<file path="config.mk">
export PLATFORM = ihp-sg13g2
export DESIGN_NAME = trig_lut_sweep_ctrl
export DESIGN_NICKNAME = d
export VERILOG_FILES = /design/src/rtl/trig_sweep_pkg.sv /design/src/rtl/trig_result_fifo.sv /design/src/rtl/trig_lut_sweep_ctrl.sv
export SDC_FILE = /design/constraint.sdc
export NUM_CORES = 1
export LEC_CHECK = 0
export ABC_AREA = 1
export BUFFER_PORTS_ARGS = -buffer_cell sg13g2_buf_2
export CAP_MARGIN = 20
export CORE_MARGIN = 25
export CORE_UTILIZATION = 55
export DETAILED_ROUTE_END_ITERATION = 6
export MAX_ROUTING_LAYER = Metal4
export PLACE_DENSITY = 0.88
export SLEW_MARGIN = 20
export SYNTH_ARGS = -nofsm -noshare
export SYNTH_HDL_FRONTEND = slang
export SYNTH_HIERARCHICAL = 1
export SYNTH_SLANG_ARGS = --single-unit
export TNS_END_PERCENT = 1
</file>
<file path="constraint.sdc">
create_clock -name i_clk -period 2.13 [get_ports i_clk]
set_input_delay 0.3195 -clock i_clk [delete_from_list [all_inputs] [get_ports i_clk]]
set_output_delay 0.3195 -clock i_clk [all_outputs]
set_load 0.01 [all_outputs]
</file>
<file path="src/rtl/trig_sweep_pkg.sv">
// Shared constants, FSM encodings and record layouts for the cos/sin LUT sweep sequencer.
// Latency: n/a (types and constants only).
// Backpressure: n/a.
package trig_sweep_pkg;

  localparam int PHASE_W         = 12;  // theta wraps modulo 2^PHASE_W
  localparam int DATA_W          = 16;  // signed LUT real/imag width
  localparam int CNT_W           = 13;  // wide enough for a full 4096-point sweep
  localparam int LUT_LAT_DEF     = 2;   // clocks from lut_theta to lut_real/lut_imag
  localparam int FIFO_DEPTH_DEF  = 4;   // result FIFO entries

  // FSM encodings kept as plain 2-bit constants for legacy tool compatibility
  typedef logic [1:0] state_t;
  localparam state_t ST_IDLE  = 2'd0;
  localparam state_t ST_ISSUE = 2'd1;
  localparam state_t ST_DRAIN = 2'd2;
  localparam state_t ST_DONE  = 2'd3;

  // Sideband travelling alongside a theta through the LUT pipeline
  typedef struct packed {
    logic               vld;
    logic [PHASE_W-1:0] theta;
    logic [CNT_W-1:0]   idx;
    logic               last;
  } tag_t;

  // One captured LUT result as stored in the result FIFO
  typedef struct packed {
    logic [PHASE_W-1:0]       theta;
    logic signed [DATA_W-1:0] re;
    logic signed [DATA_W-1:0] im;
    logic [CNT_W-1:0]         idx;
    logic                     last;
  } res_t;

  // Phase accumulation; the carry out of the top bit is intentionally dropped
  function automatic logic [PHASE_W-1:0] theta_add(input logic [PHASE_W-1:0] a,
                                                   input logic [PHASE_W-1:0] b);
    return a + b;
  endfunction

endpackage

</file>
<file path="src/rtl/trig_result_fifo.sv">
// Synchronous FIFO holding captured LUT results; head is presented combinationally.
// Latency: a push is visible at the head the cycle after it is written.
// Backpressure: none internally; the caller guarantees no push to a full FIFO unless popping.
//
// Ports:
//   i_clk, i_rst_n  clock, asynchronous active-low reset
//   i_flush         empties the FIFO on the next edge (wins over push/pop)
//   i_push/i_push_dat  write one entry
//   i_pop           remove head entry (ignored when empty)
//   o_head_dat      current head entry
//   o_empty         no entries stored
//   o_count         number of stored entries
module trig_result_fifo #(
  parameter  int DEPTH = 4,
  parameter  int W     = 8,
  localparam int AW    = $clog2(DEPTH)
) (
  input  logic          i_clk,
  input  logic          i_rst_n,
  input  logic          i_flush,
  input  logic          i_push,
  input  logic [W-1:0]  i_push_dat,
  input  logic          i_pop,
  output logic [W-1:0]  o_head_dat,
  output logic          o_empty,
  output logic [AW:0]   o_count
);

  logic [W-1:0]  r_mem [DEPTH];
  logic [AW-1:0] r_wr_ptr;
  logic [AW-1:0] r_rd_ptr;
  logic [AW:0]   r_count;

  logic w_full;
  logic w_wr_en;
  logic w_rd_en;

  assign w_full  = (r_count == (AW+1)'(DEPTH));
  assign o_empty = (r_count == '0);
  assign o_count = r_count;
  // A push at full is legal only when the head leaves in the same cycle
  assign w_wr_en = i_push && (!w_full || i_pop);
  assign w_rd_en = i_pop && !o_empty;
  assign o_head_dat = r_mem[r_rd_ptr];

  // Storage is reset so the head outputs read zero straight out of reset
  always_ff @(posedge i_clk or negedge i_rst_n) begin
    if (!i_rst_n) begin
      for (int i = 0; i < DEPTH; i++) r_mem[i] <= '0;
    end else if (w_wr_en && !i_flush) begin
      r_mem[r_wr_ptr] <= i_push_dat;
    end
  end

  always_ff @(posedge i_clk or negedge i_rst_n) begin
    if (!i_rst_n) begin
      r_wr_ptr <= '0;
      r_rd_ptr <= '0;
      r_count  <= '0;
    end else if (i_flush) begin
      r_wr_ptr <= '0;
      r_rd_ptr <= '0;
      r_count  <= '0;
    end else begin
      if (w_wr_en) r_wr_ptr <= r_wr_ptr + AW'(1);
      if (w_rd_en) r_rd_ptr <= r_rd_ptr + AW'(1);
      case ({w_wr_en, w_rd_en})
        2'b10:   r_count <= r_count + (AW+1)'(1);
        2'b01:   r_count <= r_count - (AW+1)'(1);
        default: r_count <= r_count;
      endcase
    end
  end

  // The upstream credit scheme must make overflow impossible
  a_no_overflow: assert property (@(posedge i_clk) disable iff (!i_rst_n)
    !(i_push && w_full && !i_pop && !i_flush));

endmodule

</file>
<file path="src/rtl/trig_lut_sweep_ctrl.sv">
// Sweeps a programmed phase range through the cos/sin LUT and streams captured results out.
// Latency: start sampled in cycle 0 -> lut_theta in cycle 1 -> res_valid in cycle LUT_LAT+2.
// Backpressure: res_ready low fills the result FIFO; issue stalls once results owed reach FIFO_DEPTH.
//
// Ports:
//   i_clk, i_rst_n          clock, asynchronous active-low reset
//   i_start, i_abort        sweep request (IDLE only) / cancel with pipeline and FIFO flush
//   i_cfg_phase0/step/count sweep program, latched on an accepted start
//   o_busy, o_done          sweep in progress / one-cycle completion pulse
//   o_lut_theta             phase to the LUT core; i_lut_real/i_lut_imag return LUT_LAT clocks later
//   o_res_valid/i_res_ready result stream handshake
//   o_res_theta/real/imag/index/last  result fields (FIFO head)
module trig_lut_sweep_ctrl
  import trig_sweep_pkg::*;
#(
  parameter int LUT_LAT    = LUT_LAT_DEF,
  parameter int FIFO_DEPTH = FIFO_DEPTH_DEF
) (
  input  logic                      i_clk,
  input  logic                      i_rst_n,
  input  logic                      i_start,
  input  logic                      i_abort,
  input  logic [PHASE_W-1:0]        i_cfg_phase0,
  input  logic [PHASE_W-1:0]        i_cfg_step,
  input  logic [CNT_W-1:0]          i_cfg_count,
  output logic                      o_busy,
  output logic                      o_done,
  output logic [PHASE_W-1:0]        o_lut_theta,
  input  logic signed [DATA_W-1:0]  i_lut_real,
  input  logic signed [DATA_W-1:0]  i_lut_imag,
  output logic                      o_res_valid,
  input  logic                      i_res_ready,
  output logic [PHASE_W-1:0]        o_res_theta,
  output logic signed [DATA_W-1:0]  o_res_real,
  output logic signed [DATA_W-1:0]  o_res_imag,
  output logic [CNT_W-1:0]          o_res_index,
  output logic                      o_res_last
);

  localparam int FCW = $clog2(FIFO_DEPTH) + 1;
  localparam int CW  = $clog2(FIFO_DEPTH + LUT_LAT + 1) + 1;

  state_t             r_state;
  logic [PHASE_W-1:0] r_phase_acc;   // next theta to issue
  logic [PHASE_W-1:0] r_step;
  logic [CNT_W-1:0]   r_count;
  logic [CNT_W-1:0]   r_issue_idx;   // index of next sample to issue
  logic [PHASE_W-1:0] r_lut_theta;
  // Stage 0 sits beside r_lut_theta; stage LUT_LAT lines up with the LUT data
  tag_t               r_tag [0:LUT_LAT];

  logic               w_accept;
  logic               w_flush;
  logic               w_pop;
  logic               w_last_hs;
  logic               w_credit_ok;
  logic               w_issue_run;
  logic               w_push;
  tag_t               w_issue_tag;
  res_t               w_push_dat;
  res_t               w_head;
  logic               w_empty;
  logic [FCW-1:0]     w_fifo_cnt;
  logic [CW-1:0]      w_inflight;
  logic [CW-1:0]      w_owed;

  // abort beats start: a start with abort in the same cycle is dropped
  assign w_accept  = (r_state == ST_IDLE) && i_start && !i_abort;
  assign w_flush   = i_abort && ((r_state == ST_ISSUE) || (r_state == ST_DRAIN));
  assign w_pop     = o_res_valid && i_res_ready;
  assign w_last_hs = w_pop && w_head.last;

  always_comb begin
    w_inflight = '0;
    for (int i = 0; i <= LUT_LAT; i++) w_inflight = w_inflight + CW'(r_tag[i].vld);
  end

  // Results owed FIFO space: stored entries not leaving this cycle plus everything in the
  // LUT pipe. Counting this cycle's pop keeps one issue per clock with res_ready high.
  assign w_owed      = CW'(w_fifo_cnt) - CW'(w_pop) + w_inflight;
  assign w_credit_ok = (w_owed < CW'(FIFO_DEPTH));
  assign w_issue_run = (r_state == ST_ISSUE) && !i_abort && w_credit_ok;

  // The first sample goes out on the accepting edge, so lut_theta = phase0 in cycle 1
  always_comb begin
    w_issue_tag = '0;
    if (w_accept && (i_cfg_count != '0)) begin
      w_issue_tag.vld   = 1'b1;
      w_issue_tag.theta = i_cfg_phase0;
      w_issue_tag.idx   = '0;
      w_issue_tag.last  = (i_cfg_count == CNT_W'(1));
    end else if (w_issue_run) begin
      w_issue_tag.vld   = 1'b1;
      w_issue_tag.theta = r_phase_acc;
      w_issue_tag.idx   = r_issue_idx;
      w_issue_tag.last  = (r_issue_idx == (r_count - CNT_W'(1)));
    end
  end

  always_ff @(posedge i_clk or negedge i_rst_n) begin
    if (!i_rst_n) begin
      r_state     <= ST_IDLE;
      r_phase_acc <= '0;
      r_step      <= '0;
      r_count     <= '0;
      r_issue_idx <= '0;
      r_lut_theta <= '0;
    end else begin
      case (r_state)
        ST_IDLE: begin
          if (w_accept) begin
            r_step  <= i_cfg_step;
            r_count <= i_cfg_count;
            if (i_cfg_count == '0) begin
              r_state <= ST_DONE;
            end else begin
              r_lut_theta <= i_cfg_phase0;
              r_phase_acc <= theta_add(i_cfg_phase0, i_cfg_step);
              r_issue_idx <= CNT_W'(1);
              r_state     <= (i_cfg_count == CNT_W'(1)) ? ST_DRAIN : ST_ISSUE;
            end
          end
        end
        ST_ISSUE: begin
          if (i_abort) begin
            r_state     <= ST_IDLE;
            r_lut_theta <= '0;
          end else if (w_issue_run) begin
            r_lut_theta <= r_phase_acc;
            r_phase_acc <= theta_add(r_phase_acc, r_step);
            r_issue_idx <= r_issue_idx + CNT_W'(1);
            if (w_issue_tag.last) r_state <= ST_DRAIN;
          end
        end
        ST_DRAIN: begin
          if (i_abort) begin
            r_state     <= ST_IDLE;
            r_lut_theta <= '0;
          end else if (w_last_hs) begin
            r_state     <= ST_DONE;
            r_lut_theta <= '0;
          end
        end
        ST_DONE: begin
          r_state     <= ST_IDLE;
          r_lut_theta <= '0;
        end
        default: begin
          r_state     <= ST_IDLE;
          r_lut_theta <= '0;
        end
      endcase
    end
  end

  always_ff @(posedge i_clk or negedge i_rst_n) begin
    if (!i_rst_n) begin
      for (int i = 0; i <= LUT_LAT; i++) r_tag[i] <= '0;
    end else if (w_flush) begin
      for (int i = 0; i <= LUT_LAT; i++) r_tag[i] <= '0;
    end else begin
      r_tag[0] <= w_issue_tag;
      for (int i = 1; i <= LUT_LAT; i++) r_tag[i] <= r_tag[i-1];
    end
  end

  assign w_push           = r_tag[LUT_LAT].vld;
  assign w_push_dat.theta = r_tag[LUT_LAT].theta;
  assign w_push_dat.re    = i_lut_real;
  assign w_push_dat.im    = i_lut_imag;
  assign w_push_dat.idx   = r_tag[LUT_LAT].idx;
  assign w_push_dat.last  = r_tag[LUT_LAT].last;

  trig_result_fifo #(
    .DEPTH (FIFO_DEPTH),
    .W     ($bits(res_t))
  ) u_fifo (
    .i_clk      (i_clk),
    .i_rst_n    (i_rst_n),
    .i_flush    (w_flush),
    .i_push     (w_push),
    .i_push_dat (w_push_dat),
    .i_pop      (w_pop),
    .o_head_dat (w_head),
    .o_empty    (w_empty),
    .o_count    (w_fifo_cnt)
  );

  assign o_busy      = (r_state == ST_ISSUE) || (r_state == ST_DRAIN);
  assign o_done      = (r_state == ST_DONE);
  assign o_lut_theta = r_lut_theta;
  assign o_res_valid = !w_empty;
  assign o_res_theta = w_head.theta;
  assign o_res_real  = w_head.re;
  assign o_res_imag  = w_head.im;
  assign o_res_index = w_head.idx;
  assign o_res_last  = w_head.last;

endmodule

</file>
### After elaboration in Yosys (flattened, before gate mapping)

Index checks and enable logic that the tools add are counted.

* flip-flop bits (word level): 384
* bits of input ports: 74
* output and inout port bits: 73
* logic and storage cells: 129

* add/sub/neg operators: 12
* $lt $le $gt $ge: 4
* equality and inequality tests: 15
* mux-type cells: 41
* bitwise logic cells: 2
* reductions and logical operators: 30

Operators with widths (count)
* bitwise mux 232 bit: 1
* two-way mux 58 bit: 3
* two-way mux 12 bit: 10
* binary-select mux 58 bit (select 2 bit): 1
* demux 58 bit (select 2 bit): 1
* two-way mux 81 bit: 1
* two-way mux 27 bit: 2
* two-way mux 13 bit: 4
* case mux 12 bit (4 select lines): 1
* case mux 13 bit (2 select lines): 1
* adder 12 bit: 2
* two-way mux 2 bit: 12
* case mux 12 bit (2 select lines): 1
* adder 13 x 1 -> 13 bit (second input constant): 1
* equality test 13 x 1 -> 1 bit (second input constant): 1
* equality test 13 bit: 1
* logical NOT 13 bit: 1
* nonzero test 13 bit: 1
* subtractor 13 x 1 -> 13 bit (second input constant): 1
* logical AND 1 bit: 12
* inequality test 3 bit (second input constant): 3
* inequality test 2 bit (second input constant): 4
* case mux 2 bit (4 select lines): 1
* AND reduction 4 bit: 2
* 24 further kinds: 36

### Logic depth before layout (Yosys ltp)

Gate-level depths: netlist of the first run.

* depth after elaboration: 13
* mapped depth: 20
* mapped depth without buffers: 19

### Modules after synthesis

The synthesis of the first run kept the hierarchy.

Modules (own cells, without submodules)
* trig_result_fifo: instances 1, cells an instance 1193, area each 19832.8 um2, sequential area each 11708.3 um2
* trig_lut_sweep_ctrl: instances 1, cells an instance 709, area each 12333.8 um2, sequential area each 7103.4 um2

### Worst setup path after synthesis of the first run

Ideal clock, no wire load.

* path kind: register -> register
* start: register u_fifo.r_count[1] (netlist: u_fifo/o_count[1])
* end: register r_phase_acc[7]
* library setup time: 122 ps
* arrival time: 1628 ps
* required time: 2008 ps
* slack: 380 ps
* stages on the path, launching flop included: 20
* path buffers: 2
* clock period less this slack: 1750 ps
* cells stage by stage: dfrbpq_1 > nor2_2 > nand2_1 > inv_1 > inv_4 > nand2_2 > xnor2_1 > xnor2_1 > a21oi_1 > nand2_2 > a21oi_2 > o21ai_1 > nand2_2 > nand2_2 > nor2b_2 > inv_4 > nand2_2 > buf_8 > buf_16 > mux2_1

* word-level cells in the longest chain between the ends: 9

RTL lines
* start: declaration: RTL line trig_result_fifo.sv:32 `logic [AW:0] r_count;`
* start signal: assignment: RTL line trig_result_fifo.sv:68 `2'b10: r_count <= r_count + (AW+1)'(1);`
* start signal: assignment: RTL line trig_result_fifo.sv:69 `2'b01: r_count <= r_count - (AW+1)'(1);`
* start signal: assignment: RTL line trig_result_fifo.sv:70 `default: r_count <= r_count;`
* logical NOT 3 bit: RTL line trig_result_fifo.sv:39 `assign o_empty = (r_count == '0);`
* via w_empty: RTL line trig_lut_sweep_ctrl.sv:62 `logic w_empty;`
* logical NOT 1 bit: RTL line trig_lut_sweep_ctrl.sv:192 `assign o_res_valid = !w_empty;`
* via o_res_valid: RTL line trig_lut_sweep_ctrl.sv:31 `output logic o_res_valid,`
* logical AND 1 bit: RTL line trig_lut_sweep_ctrl.sv:70 `assign w_pop = o_res_valid && i_res_ready;`
* subtractor 3 x 1 -> 4 bit: RTL line trig_lut_sweep_ctrl.sv:80 `assign w_owed = CW'(w_fifo_cnt) - CW'(w_pop) + w_inflight;`
* adder 4 x 3 -> 4 bit: RTL line trig_lut_sweep_ctrl.sv:80
* < comparator 4 x 3 -> 1 bit: RTL line trig_lut_sweep_ctrl.sv:81 `assign w_credit_ok = (w_owed < CW'(FIFO_DEPTH));`
* logical AND 1 bit: RTL line trig_lut_sweep_ctrl.sv:82 `assign w_issue_run = (r_state == ST_ISSUE) && !i_abort && w_credit_ok;`
* inequality test 2 bit (no source line)
* AND reduction 5 bit (no source line)
* end signal: assignment: RTL line trig_lut_sweep_ctrl.sv:118 `r_phase_acc <= theta_add(i_cfg_phase0, i_cfg_step);`
* end signal: assignment: RTL line trig_lut_sweep_ctrl.sv:130 `r_phase_acc <= theta_add(r_phase_acc, r_step);`
* end: declaration: RTL line trig_lut_sweep_ctrl.sv:44 `logic [PHASE_W-1:0] r_phase_acc;`

The timed path passes the listed nets, and every way through them passes these cells.
A chain may end at the register's enable or synchronous reset.

### Worst setup path after layout of the first run

* start: register u_fifo.r_count[0] (netlist: u_fifo/o_count[0])
* end: register r_state[1]

* word-level cells in the longest chain between the ends: 11
* elaborated cells on any way between the ends: 14
* classes of those cells: add/sub: 2; order compare: 1; eq/ne: 3; mux: 2; reduce/logical: 6

RTL lines
* logical NOT 3 bit (*): RTL line trig_result_fifo.sv:39
* via w_empty: RTL line trig_lut_sweep_ctrl.sv:62
* logical NOT 1 bit (*): RTL line trig_lut_sweep_ctrl.sv:192
* logical AND 1 bit (*): RTL line trig_lut_sweep_ctrl.sv:70
* subtractor 3 x 1 -> 4 bit: RTL line trig_lut_sweep_ctrl.sv:80
* adder 4 x 3 -> 4 bit: RTL line trig_lut_sweep_ctrl.sv:80
* < comparator 4 x 3 -> 1 bit: RTL line trig_lut_sweep_ctrl.sv:81
* logical AND 1 bit: RTL line trig_lut_sweep_ctrl.sv:82
* two-way mux 27 bit: RTL line trig_lut_sweep_ctrl.sv:92 `end else if (w_issue_run) begin`
* two-way mux 27 bit: RTL line trig_lut_sweep_ctrl.sv:87 `if (w_accept && (i_cfg_count != '0)) begin`
* inequality test 3 bit (no source line)
* AND reduction 4 bit (no source line) (*)
* end signal: assignment: RTL line trig_lut_sweep_ctrl.sv:120 `r_state <= (i_cfg_count == CNT_W'(1)) ? ST_DRAIN : ST_ISSUE;`
* end: declaration: RTL line trig_lut_sweep_ctrl.sv:43 `state_t r_state;`

The timed path passes the listed nets; every way through them passes the cells marked *.

==> results.rst, run 1 <==
.. list-table::
   :header-rows: 1

   * - Metric
     - Value
   * - Beginning of the worst register-to-register path
     - u_fifo/o_count[0]
   * - Minimum hold slack
     - 0.1886 ns
   * - Cell area after technology mapping
     - 32170 µm²
   * - Fmax
     - 494.5 MHz
   * - Area leader, netlist
     - sg13g2_dfrbpq_1
   * - Layout area overhead
     - 14.38%
   * - Remaining global-route overflow
     - 0
   * - Final worst path period share
     - 94.93%
   * - Via count of the first global-routing pass
     - 14120
   * - Startpoint of the most critical hold path
     - i_cfg_count[9]
   * - Type of element capturing the critical path
     - flop
   * - First-pass GRT wire length
     - 93790 µm
   * - Routed Antenna Nets
     - 0
   * - Number of vias in the routed layout
     - 14300
   * - Cells after Synth
     - 1902
   * - Unrepaired setup endpoints after global routing
     - yes
   * - Clock transition at the register clock pins on the worst setup and hold paths after CTS
     - 0.03 ns
   * - Final HPWL DP
     - 46270 µm
   * - Average cell area after synthesis
     - 16.91 µm²
   * - Hold violation count in the final report
     - 0
   * - Number of max-fanout violations in the final report
     - 0
   * - Std-Cell Rows
     - 63
   * - Non-filler cells in the finished layout
     - 2242
   * - Path category of the worst min-delay check
     - input port to flop
   * - Startpoint class of the critical path
     - flop
   * - Reg2reg end
     - r_state[1]
   * - IO Port Bufs
     - 146
   * - Final number of max-transition violations
     - 0
   * - Cell breakdown of the critical path
     - nor2_2 -> nand2_1 -> inv_1 -> inv_4 -> nand2_2 -> xnor2_1 -> xnor2_1 -> a21oi_1 -> nand2_2 -> a21oi_2 -> o21ai_1 -> nand2_2 -> nand2_2 -> nor2b_2 -> buf_2 -> nand3_1 -> nand3_1 -> nand3_1 -> nand2b_2
   * - CTS tree
     - done
   * - Area enclosed by the die boundary
     - 85170 µm²
   * - Vert. Die Dim
     - 291.8 µm
   * - Fraction of layout cells with a size suffix above 1
     - 14.76%
   * - Rel. slew slack
     - 82.65%
   * - Most frequent cell on the critical path
     - sg13g2_nand2_2
   * - Worst Path Max Fanout
     - 6
   * - Hold Path Stages
     - 3
   * - Net count, final
     - 2318
   * - WP data arrival
     - 2.21 ns
   * - Slowest-stage cell, CP
     - sg13g2_dfrbpq_1
   * - Hold_buf cts
     - 0
   * - Pwr/cell area
     - 681.8 nW/µm²
   * - GRT Total Usage
     - 12.45%
   * - Core ar.
     - 57380 µm²
   * - Clock Sinks
     - 384
   * - Pin count of the biggest net entering global routing
     - 9
   * - Initial core utilization
     - 56.06%
   * - Initial drt markers
     - 910
   * - Pre-CTS setup slack
     - 0.09941 ns
   * - Synthesized netlist net count
     - 1976
   * - Count leader, synth
     - sg13g2_nand2_1
   * - Largest stage delay on the critical path
     - 0.22 ns
   * - Worst Path Class, Setup
     - flop to flop
   * - Required time of the critical path
     - 2.32 ns
   * - Shortest clock period the worst path allows after layout
     - 2.022 ns
   * - Final Routed Wirelength
     - 59950 µm
   * - Diode count
     - 0
   * - Setup violations, final
     - 0
   * - Post-synthesis sequential area ratio
     - 58.48%
   * - Placed cell area
     - 34340 µm²
   * - Mean number of vias per cell
     - 6.376
   * - Area fraction of the dominant cell type after synthesis
     - 58.48%
   * - Largest vdd supply drop
     - 10.96 mV
   * - Run status
     - completed
   * - Number of buffers between clock root and the deepest sink
     - 3
   * - Leak
     - 1.558 µW
   * - Most frequent cells after synthesis
     - 460 x sg13g2_nand2_1, 384 x sg13g2_dfrbpq_1, 280 x sg13g2_o21ai_1
   * - Drt drc
     - 0
   * - Max-cap violation count
     - 0
   * - Final-layout setup total negative slack
     - 0 ns
   * - Worst Slack Setup Final
     - 0.1079 ns
   * - Register-to-register setup slack
     - 0.11 ns
   * - Number of register bits inferred by synthesis
     - 384
   * - Worst Clk Skew
     - 0.01323 ns
   * - Flip-flop cell with the highest count after synthesis
     - sg13g2_dfrbpq_1
   * - Worst Hold Endpoint
     - r_count[9]
   * - Clock Latency Late Sink
     - 0.32 ns
   * - Detailed-route wire length per cell
     - 26.74 µm
   * - Die outline width
     - 291.8 µm
   * - Cell depth of the worst flop-to-flop path
     - 19
   * - Count of different cell masters after synthesis
     - 34
   * - Number of tap cells added at floorplan
     - 0
   * - Largest delay share family, worst path
     - simple AND/OR/NAND/NOR gates
   * - Total number of H-tree levels
     - 3
   * - Top-Level Pins
     - 147
   * - Buffer type at the clock tree root
     - sg13g2_buf_8
   * - Most area-consuming cells after synthesis
     - sg13g2_dfrbpq_1 58%, sg13g2_nand2_1 10%, sg13g2_o21ai_1 7.9%
   * - Worst Path Buf+Inv
     - 3
   * - Count of warnings emitted by yosys
     - 4
   * - Number of buffers inserted during clock tree synthesis
     - 57
   * - Number of cells on the critical path
     - 19
   * - Drt pass-1 iters
     - 5
   * - Slew @ Worst Pin
     - 0.4350 ns
   * - Number of cells after detailed placement
     - 2182
   * - Post-layout instance area
     - 36790 µm²
   * - Initial antenna violation count
     - 0
   * - Global placer's final weighted congestion
     - 0.6710
-- state kept, by name (all words and copies together), names as in the netlist --
| signal | count |
|---|---|
| o_lut_theta | 12 |
| r_count | 13 |
| r_phase_acc | 12 |
| r_tag | 80 |
| w_push | 1 |
| u_fifo/r_rd_ptr | 2 |
| r_state | 2 |
| r_step | 12 |
| u_fifo/o_count | 3 |
| u_fifo/r_wr_ptr | 2 |
| u_fifo/r_mem | 232 |
| r_issue_idx | 13 |
-- metal layers --
| metal | routed length, µm | global-route usage [%] | up-vias | part of all wire [%] |
|---|---|---|---|---|
| Metal1 | - | - | 7249 | - |
| Metal2 | 31670 | 23.12 | 6571 | 53 |
| Metal3 | 25680 | 13.69 | 476 | 43 |
| Metal4 | 2595 | 0.2070 | 0 | 4.3 |
| Metal5 | 0 | - | - | 0 |
-- where the power goes --
group	switching [µW]	internal, µW
combinational	3730	2430
sequential	809	12600
clock	1970	3570
total	6510	18600
-- layout by cell type (no fill, tap or decap), types with 27 or more instances in the layout --
cell,count
sg13g2_nor2_1,47
sg13g2_dfrbpq_1,383
sg13g2_nand3_1,38
sg13g2_buf_1,189
sg13g2_a22oi_1,71
sg13g2_nor2b_1,60
sg13g2_o21ai_1,280
sg13g2_buf_2,181
sg13g2_xnor2_1,27
sg13g2_inv_1,140
sg13g2_a21oi_1,140
sg13g2_buf_16,48
sg13g2_nand2_1,460
sg13g2_buf_8,30
-- worst max-delay path by stage --
stage | from | end | slack, ns
4_1_cts | u_fifo/r_rd_ptr[0] | o_res_imag[0] | 0.009
5_1_grt | u_fifo/o_count[0] | r_state[1] | -0.05
6_report | u_fifo/o_count[0] | r_state[1] | 0.11
3_5_place_dp | u_fifo/o_count[1] | r_issue_idx[4] | 0.1
3_3_place_gp | u_fifo/o_count[1] | r_phase_acc[6] | 0.21
2_1_floorplan | u_fifo/o_count[1] | r_phase_acc[7] | 0.38
-- kinds of logic after synthesis --
| kind of cell | after synthesis | share of synthesized area, % |
|---|---|---|
| buffers and inverters | 267 | 6.898 |
| AND/OR/NAND/NOR | 680 | 16.71 |
| flip-flops | 384 | 58.48 |
| XOR/XNOR | 36 | 1.625 |
| AO/OA/AOI/OAI | 522 | 15.54 |
| multiplexers | 13 | 0.7389 |
-- worst register-to-register path: cells and delay by family (launching register included) --
family | cells | stage delay (ns)
compound gates | 3 | 0.29
xor+xnor | 2 | 0.26
buf+inv | 3 | 0.23
flops | 1 | 0.22
simple gates | 11 | 0.90
-- cell type report --
type	instances	area (µm²)
timing repair buffer	395	3567
fill	2644	20590
inverter	155	885.4
clock buffer	57	2390
sequential	384	18810
multi-input combinational	1251	11140
-- through the flow --
step | total power [µW] | utilization (%)
2_1_floorplan | 17260 | -
3_3_place_gp | 19120 | 59.84
3_5_place_dp | 19490 | 59.85
4_1_cts | 25060 | 64.02
5_1_grt | 26180 | 64.12
6_report | 25090 | 64.12
-- timing repair --
action                     CTS  global route
resized for setup            1            15
setup buffers                0             3
setup endpoints to repair    1            75
pin swaps                    0             2
(Power assumes the default switching activity.)
==> inputs of run 2 (changes only) <==
- PLACE_DENSITY: 0.88 -> 0.8
==> run 2 against run 1 <==
Net effect:
- routed wire length fell by 3.8%
- register-to-register slack better by 0.05 ns
- cell count hardly changed
- combinational power decreased by 2%
- final area shrank 0.69%
- core utilization shrank 0.44 points
- highest routed layer unchanged
==> results.rst, run 2 (synthesis results as in run 1) <==
.. list-table::
   :header-rows: 1

   * - Metric
     - Value
   * - Pwr/cell area
     - 681.1 nW/µm² (was 681.8 nW/µm²)
   * - Initial antenna violation count
     - 0 (unchanged)
   * - Startpoint of the most critical hold path
     - i_cfg_count[8] (was i_cfg_count[9])
   * - Type of element capturing the critical path
     - flop (unchanged)
   * - Diode count
     - 0 (unchanged)
   * - First-pass GRT wire length
     - 91890 µm (was 93790 µm)
   * - Worst Clk Skew
     - 0.009746 ns (was 0.01323 ns)
   * - Final-layout setup total negative slack
     - 0 ns (unchanged)
   * - Drt drc
     - 0 (unchanged)
   * - Clock Latency Late Sink
     - 0.32 ns (about the same)
   * - Final worst path period share
     - 92.79% (was 94.93%)
   * - Path category of the worst min-delay check
     - input port to flop (unchanged)
   * - Initial drt markers
     - 769 (was 910)
   * - Worst Path Max Fanout
     - 7 (was 6)
   * - Clock transition at the register clock pins on the worst setup and hold paths after CTS
     - 0.03 ns (about the same)
   * - Final HPWL DP
     - 44140 µm (was 46270 µm)
   * - Post-layout instance area
     - 36540 µm² (was 36790 µm²)
   * - Metal2 routed wirelength after detailed routing
     - 31390 µm (was 31670 µm)
   * - Worst Path Class, Setup
     - flop to flop (unchanged)
   * - Required time of the critical path
     - 2.31 ns (was 2.32 ns)
   * - Setup violations, final
     - 0 (unchanged)
   * - Fraction of layout cells with a size suffix above 1
     - 13.50% (was 14.76%)
   * - Reg2reg end
     - r_issue_idx[12] (was r_state[1])
   * - IO Port Bufs
     - 146 (unchanged)
   * - Shortest clock period the worst path allows after layout
     - 1.976 ns (was 2.022 ns)
   * - Startpoint class of the critical path
     - flop (unchanged)
   * - Slew @ Worst Pin
     - 0.3057 ns (was 0.4350 ns)
   * - Largest stage delay on the critical path
     - 0.22 ns (about the same)
   * - Final Routed Wirelength
     - 57690 µm (was 59950 µm)
   * - WP data arrival
     - 2.16 ns (was 2.21 ns)
   * - Run status
     - completed (unchanged)
   * - Number of vias in the routed layout
     - 14080 (was 14300)
   * - Number of buffers inserted during clock tree synthesis
     - 57 (unchanged)
   * - Routed Metal3 length
     - 24690 µm (was 25680 µm)
   * - Most flops, register
     - u_fifo/r_mem (unchanged)
   * - Fmax
     - 506.0 MHz (was 494.5 MHz)
   * - Pin count of the biggest net entering global routing
     - 9 (unchanged)
   * - Number of buffers between clock root and the deepest sink
     - 3 (unchanged)
   * - Placed cell area
     - 34120 µm² (was 34340 µm²)
   * - Drt pass-1 iters
     - 4 (was 5)
   * - Setup repair bufs after CTS
     - 0 (unchanged)
   * - Buffer type at the clock tree root
     - sg13g2_buf_8 (unchanged)
   * - Via count of the first global-routing pass
     - 14200 (was 14120)
   * - Routed Antenna Nets
     - 0 (unchanged)
   * - Clock Sinks
     - 384 (unchanged)
   * - Core ar.
     - 57380 µm² (unchanged)
   * - Filler cells
     - 2751 (was 2644)
   * - Rel. slew slack
     - 87.81% (was 82.65%)
   * - CP startpoint
     - u_fifo/o_count[0] (unchanged)
   * - Mean number of vias per cell
     - 6.275 (was 6.376)
   * - Largest vdd supply drop
     - 33.91 mV (was 10.96 mV)
   * - Detailed-route wire length per cell
     - 25.71 µm (was 26.74 µm)
   * - Vert. Die Dim
     - 291.8 µm (unchanged)
   * - Number of max-fanout violations in the final report
     - 0 (unchanged)
   * - Area enclosed by the die boundary
     - 85170 µm² (unchanged)
   * - Slowest-stage cell, CP
     - sg13g2_dfrbpq_1 (unchanged)
   * - WL Metal4
     - 1614 µm (was 2595 µm)
   * - Uppermost routed layer
     - Metal4 (unchanged)
   * - Hold violation count in the final report
     - 0 (unchanged)
   * - Hold Path Stages
     - 3 (unchanged)
   * - Global placer's final weighted congestion
     - 0.6338 (was 0.6710)
   * - Largest regs
     - u_fifo/r_mem (232), r_tag (80) (unchanged)
   * - Top-Level Pins
     - 147 (unchanged)
   * - Layout area overhead
     - 13.59% (was 14.38%)
   * - Final number of max-transition violations
     - 0 (unchanged)
   * - Commonest non-fill, non-tap cells in the layout
     - 460 x sg13g2_nand2_1, 383 x sg13g2_dfrbpq_1, 280 x sg13g2_o21ai_1 (unchanged)
   * - Unrepaired setup endpoints after global routing
     - no (was yes)
   * - Total number of H-tree levels
     - 3 (unchanged)
   * - Die outline width
     - 291.8 µm (unchanged)
   * - Cell breakdown of the critical path
     - nor2_2 -> nand2_1 -> inv_1 -> inv_4 -> nand2_2 -> xnor2_1 -> xnor2_1 -> a21oi_1 -> nor2_1 -> a21oi_2 -> o21ai_1 -> nand2_2 -> nand2_2 -> nor2b_2 -> inv_4 -> nand2_2 -> buf_2 -> o21ai_1 -> inv_2 -> o21ai_1 (was nor2_2 -> nand2_1 -> inv_1 -> inv_4 -> nand2_2 -> xnor2_1 -> xnor2_1 -> a21oi_1 -> nand2_2 -> a21oi_2 -> o21ai_1 -> nand2_2 -> nand2_2 -> nor2b_2 -> buf_2 -> nand3_1 -> nand3_1 -> nand3_1 -> nand2b_2)
   * - GRT Total Usage
     - 12.05% (was 12.45%)
   * - Most frequent cell on the critical path
     - sg13g2_nand2_2 (unchanged)
   * - Cell depth of the worst flop-to-flop path
     - 20 (was 19)
   * - Remaining global-route overflow
     - 0 (unchanged)
   * - Number of flip-flops under the largest register name
     - 232 (unchanged)
   * - Max-cap violation count
     - 0 (unchanged)
   * - Initial core utilization
     - 56.06% (unchanged)
   * - Net count, final
     - 2320 (was 2318)
   * - Register-to-register setup slack
     - 0.15 ns (was 0.11 ns)
   * - Std-Cell Rows
     - 63 (unchanged)
   * - CTS tree
     - done (unchanged)
   * - Beginning of the worst register-to-register path
     - u_fifo/o_count[0] (unchanged)
   * - Number of tap cells added at floorplan
     - 0 (unchanged)
   * - Worst Hold Endpoint
     - r_count[8] (was r_count[9])
   * - Most common cell after layout, fill and taps aside
     - sg13g2_nand2_1 (unchanged)
   * - Leak
     - 1.548 µW (was 1.558 µW)
run 2: layout make-up:
cell class                      count  area [µm²]  area share (%)
Inverter                          155       883.6           2.418
Multi-Input combinational cell   1251       11140           30.48
Sequential cell                   384       18810           51.49
Clock buffer                       57        2390           6.540
Timing Repair Buffer              397        3315           9.072
run 2: stage by stage:
stage / instances / util (%) / setup WS, ns / power (µW) / hold WS [ns]
global route: 2244 / 63.68 / 0.01131 / 26020 / 0.1633
CTS: 2244 / 63.63 / 0.03955 / 24900 / 0.1620
finish: 2244 / 63.68 / 0.1536 / 24890 / 0.2030
floorplan: 1902 / - / 0.3798 / 17260 / 0.2464
detailed placement: 2187 / 59.46 / 0.09474 / 19340 / 0.2480
global placement: 2187 / 59.46 / 0.2040 / 19070 / 0.2480
run 2: timing repair:
action,4_1_cts,5_1_grt
setup endpoints to repair,3,44
resized for setup,1,13
pin swaps,0,0
hold buffers,0,0
run 2: report_power, final:
part	internal, µW	switching [µW]
logic	2350	3670
registers	12600	773
clock network	3570	1950
total	18500	6390
run 2: routing by layer:
| metal | global-route usage (%) | up-vias |
|---|---|---|
| Metal1 | - | 7252 |
| Metal2 | 22.34 | 6511 |
| Metal3 | 13.40 | 318 |
| Metal4 | 0.04545 | 0 |
| Metal5 | - | - |
run 2: worst max-delay path: cells and delay by family, from the launching register on:
kind / cells / cell delay (ns)
flip-flops: 1 / 0.22
AND/OR/NAND/NOR: 8 / 0.59
XOR/XNOR: 2 / 0.26
AO/OA/AOI/OAI: 5 / 0.41
buffers and inverters: 5 / 0.36
run 2: worst max-delay path by stage:
stage,end,slack (ns)
after global routing,o_res_index[11],0.01
after global placement,o_lut_theta[4],0.20
final,r_issue_idx[12],0.15
after floorplan,r_phase_acc[7],0.38
after detailed placement,o_lut_theta[2],0.09
after CTS,o_res_imag[9],0.04
==> inputs of run 3 (changes only) <==
- ABC_AREA: 1 -> 0
==> run 3 against run 2 <==
Net effect:
- global-route usage decreased by 0.28 points
- non-clock buffer count decreased by 69
- fmax decreased by 0.93%
- core utilization decreased by 0.78 points
- critical endpoint is now r_phase_acc[6]
==> results.rst, run 3 <==
.. list-table::
   :header-rows: 1

   * - Metric
     - Value
   * - Run status
     - completed (unchanged)
   * - Final-layout setup total negative slack
     - 0 ns (unchanged)
   * - Layout area overhead
     - 12.09% (was 13.59%)
   * - Startpoint of the most critical hold path
     - i_cfg_count[8] (unchanged)
   * - Number of register bits inferred by synthesis
     - 384 (unchanged)
   * - Number of buffers inserted during clock tree synthesis
     - 57 (unchanged)
   * - Buffer type at the clock tree root
     - sg13g2_buf_8 (unchanged)
   * - Worst Path Class, Setup
     - flop to flop (unchanged)
   * - Max-cap violation count
     - 0 (unchanged)
   * - Pin count of the biggest net entering global routing
     - 9 (unchanged)
   * - Drt drc
     - 0 (unchanged)
   * - Worst Path Max Fanout
     - 8 (was 7)
   * - CTS tree
     - done (unchanged)
   * - Hold violation count in the final report
     - 0 (unchanged)
   * - Total number of H-tree levels
     - 3 (unchanged)
   * - Area leader, netlist
     - sg13g2_dfrbpq_1 (unchanged)
   * - Cells after Synth
     - 1344 (was 1902)
   * - Number of flip-flops under the largest register name
     - 232 (unchanged)
   * - Final HPWL DP
     - 42710 µm (was 44140 µm)
   * - GRT Total Usage
     - 11.76% (was 12.05%)
   * - Leak
     - 1.623 µW (was 1.548 µW)
   * - Type of element capturing the critical path
     - flop (unchanged)
   * - Core ar.
     - 57500 µm² (was 57380 µm²)
   * - Commonest non-fill, non-tap cells in the layout
     - 383 x sg13g2_dfrbpq_1, 258 x sg13g2_mux2_1, 166 x sg13g2_buf_2 (was 460 x sg13g2_nand2_1, 383 x sg13g2_dfrbpq_1, 280 x sg13g2_o21ai_1)
   * - Clock Sinks
     - 384 (unchanged)
   * - CP startpoint
     - u_fifo/o_count[1] (was u_fifo/o_count[0])
   * - Flip-flop cell with the highest count after synthesis
     - sg13g2_dfrbpq_1 (unchanged)
   * - Diode count
     - 0 (unchanged)
   * - Number of max-fanout violations in the final report
     - 0 (unchanged)
   * - Std-Cell Rows
     - 63 (unchanged)
   * - Drt pass-1 iters
     - 5 (was 4)
   * - Global placer's final weighted congestion
     - 0.6624 (was 0.6338)
   * - Most area-consuming cells after synthesis
     - sg13g2_dfrbpq_1 58%, sg13g2_mux2_1 15%, sg13g2_mux4_1 6.8% (was sg13g2_dfrbpq_1 58%, sg13g2_nand2_1 10%, sg13g2_o21ai_1 7.9%)
   * - Number of buffers between clock root and the deepest sink
     - 3 (unchanged)
   * - Cell depth of the worst flop-to-flop path
     - 12 (was 20)
   * - Remaining global-route overflow
     - 0 (unchanged)
   * - Initial antenna violation count
     - 0 (unchanged)
   * - Fraction of layout cells with a size suffix above 1
     - 15.08% (was 13.50%)
   * - Top-Level Pins
     - 147 (unchanged)
   * - Area fraction of the dominant cell type after synthesis
     - 58.31% (was 58.48%)
   * - Via count of the first global-routing pass
     - 12010 (was 14200)
   * - Beginning of the worst register-to-register path
     - u_fifo/o_count[1] (was u_fifo/o_count[0])
   * - Final worst path period share
     - 93.66% (was 92.79%)
   * - Count leader, synth
     - sg13g2_dfrbpq_1 (was sg13g2_nand2_1)
   * - Final Routed Wirelength
     - 55740 µm (was 57690 µm)
   * - Slew @ Worst Pin
     - 0.4251 ns (was 0.3057 ns)
   * - Largest vdd supply drop
     - 7.626 mV (was 33.91 mV)
   * - Detailed-route wire length per cell
     - 34.18 µm (was 25.71 µm)
   * - Post-layout instance area
     - 36160 µm² (was 36540 µm²)
   * - Mean number of vias per cell
     - 6.933 (was 6.275)
   * - Synthesized netlist net count
     - 1418 (was 1976)
   * - Worst Clk Skew
     - 0.009784 ns (was 0.009746 ns)
   * - Most flops, register
     - u_fifo/r_mem (unchanged)
   * - Post-layout util
     - 62.90% (was 63.68%)
   * - Most common cell after layout, fill and taps aside
     - sg13g2_dfrbpq_1 (was sg13g2_nand2_1)
   * - IO Port Bufs
     - 146 (unchanged)
   * - Die outline width
     - 292.2 µm (was 291.8 µm)
   * - Path category of the worst min-delay check
     - input port to flop (unchanged)
   * - Count of different cell masters after synthesis
     - 39 (was 34)
   * - Area enclosed by the die boundary
     - 85380 µm² (was 85170 µm²)
   * - Post-synthesis sequential area ratio
     - 58.31% (was 58.48%)
   * - Number of vias in the routed layout
     - 11310 (was 14080)
   * - Fmax
     - 501.2 MHz (was 506.0 MHz)
   * - Count of warnings emitted by yosys
     - 4 (unchanged)
   * - Hold Path Stages
     - 3 (unchanged)
   * - WP data arrival
     - 2.19 ns (was 2.16 ns)
   * - Placed cell area
     - 33680 µm² (was 34120 µm²)
   * - Rel. slew slack
     - 83.05% (was 87.81%)
   * - Final number of max-transition violations
     - 0 (unchanged)
   * - Number of tap cells added at floorplan
     - 0 (unchanged)
   * - Setup violations, final
     - 0 (unchanged)
   * - Vert. Die Dim
     - 292.2 µm (was 291.8 µm)
   * - Total design power
     - 25030 µW (was 24890 µW)
   * - Initial drt markers
     - 601 (was 769)
   * - Routed Antenna Nets
     - 0 (unchanged)
   * - Filler cells
     - 2541 (was 2751)
   * - First-pass GRT wire length
     - 86740 µm (was 91890 µm)
   * - Hold_buf cts
     - 0 (unchanged)
   * - Clock transition at the register clock pins on the worst setup and hold paths after CTS
     - 0.03 ns (about the same)
   * - Shortest clock period the worst path allows after layout
     - 1.995 ns (was 1.976 ns)
   * - Average cell area after synthesis
     - 24.01 µm² (was 16.91 µm²)
   * - Required time of the critical path
     - 2.32 ns (was 2.31 ns)
   * - Net count, final
     - 1707 (was 2320)
   * - Startpoint class of the critical path
     - flop (unchanged)
   * - Pwr/cell area
     - 692.0 nW/µm² (was 681.1 nW/µm²)
   * - Clock Latency Late Sink
     - 0.32 ns (about the same)
   * - Largest regs
     - u_fifo/r_mem (232), r_tag (80) (unchanged)
   * - Most frequent cells after synthesis
     - 384 x sg13g2_dfrbpq_1, 258 x sg13g2_mux2_1, 82 x sg13g2_o21ai_1 (was 460 x sg13g2_nand2_1, 384 x sg13g2_dfrbpq_1, 280 x sg13g2_o21ai_1)
   * - Cell area after technology mapping
     - 32260 µm² (was 32170 µm²)
   * - Initial core utilization
     - 56.11% (was 56.06%)
==> run 3: cell count changes after synthesis, sizes merged, moves of 56 or more <==
cell and change:
a21oi -122, mux2 +245, inv -119, a22oi -56, mux4 +58, nand2 -425
o21ai -198, and2 +79
==> run 3: critical path, stage by stage, from the launching register on <==
cell and delay, ns:
sg13g2_dfrbpq_2 0.21, sg13g2_nor3_2 0.10, sg13g2_nand2b_2 0.13, sg13g2_or3_1 0.12, sg13g2_nand2_1 0.06, sg13g2_a221oi_1 0.26
sg13g2_xor2_1 0.20, sg13g2_o21ai_1 0.09, sg13g2_buf_2 0.12, sg13g2_a21oi_2 0.18, sg13g2_buf_2 0.19, sg13g2_or4_1 0.12
sg13g2_nand3_1 0.07
==> run 3: timing repair <==
action | 4_1_cts | 5_1_grt
setup endpoints to repair | 30 | 60
endpoints found under the hold margin | 0 | 0
setup buffers | 3 | 4
pin swaps | 1 | 4
gates cloned | 0 | 0
gates resized for setup | 0 | 11
==> run 3: final timing paths <==
| check | to | slack [ns] |
|---|---|---|
| max | r_phase_acc[6] | 0.13 |
| min | r_count[8] | 0.18 |
| max reg2reg | r_phase_acc[6] | 0.13 |
| min reg2reg | r_tag[1] | 0.25 |
| max in group asynchronous | u_fifo/r_mem[155] | 1.09 |
| min in group asynchronous | r_phase_acc[4] | 0.49 |
==> run 3: kinds of logic after synthesis <==
family	synth area share [%]
xor+xnor	2.025
buf+inv	4.544
mux	21.36
flops	58.31
compound gates	5.133
simple gates	8.632
==> run 3: area by class of cell <==
type                       count  area (µm²)  share of cell area [%]
sequential                   384       18810                   52.02
multi-input combinational    826       12000                   33.17
clock buffer                  57        2390                   6.607
inverter                      36       201.4                  0.5569
timing repair buffer         328        2765                   7.646
==> run 3: per-stage QoR <==
| stage | std cells | hold WS, ns | setup WS [ns] |
|---|---|---|---|
| finish | 1631 | 0.1757 | 0.1349 |
| detailed placement | 1567 | 0.2475 | -0.1101 |
| global placement | 1567 | 0.2465 | 0.06867 |
| floorplan | 1344 | 0.2440 | 0.2204 |
| CTS | 1627 | 0.1476 | 0.03006 |
| global route | 1631 | 0.1469 | -0.007323 |
==> run 3: layer usage <==
| layer | GRT usage [%] | routed length [µm] |
|---|---|---|
| Metal5 | - | 0 |
| Metal4 | 0.1562 | 1464 |
| Metal3 | 13.45 | 24730 |
| Metal2 | 21.23 | 29550 |
==> run 3: power by group <==
| group | internal (µW) | total, µW | switching, µW |
|---|---|---|---|
| logic | 3120 | 5570 | 2460 |
| registers | 12900 | 13900 | 1010 |
| clock network | 3570 | 5520 | 1960 |
| total | 19600 | 25000 | 5420 |
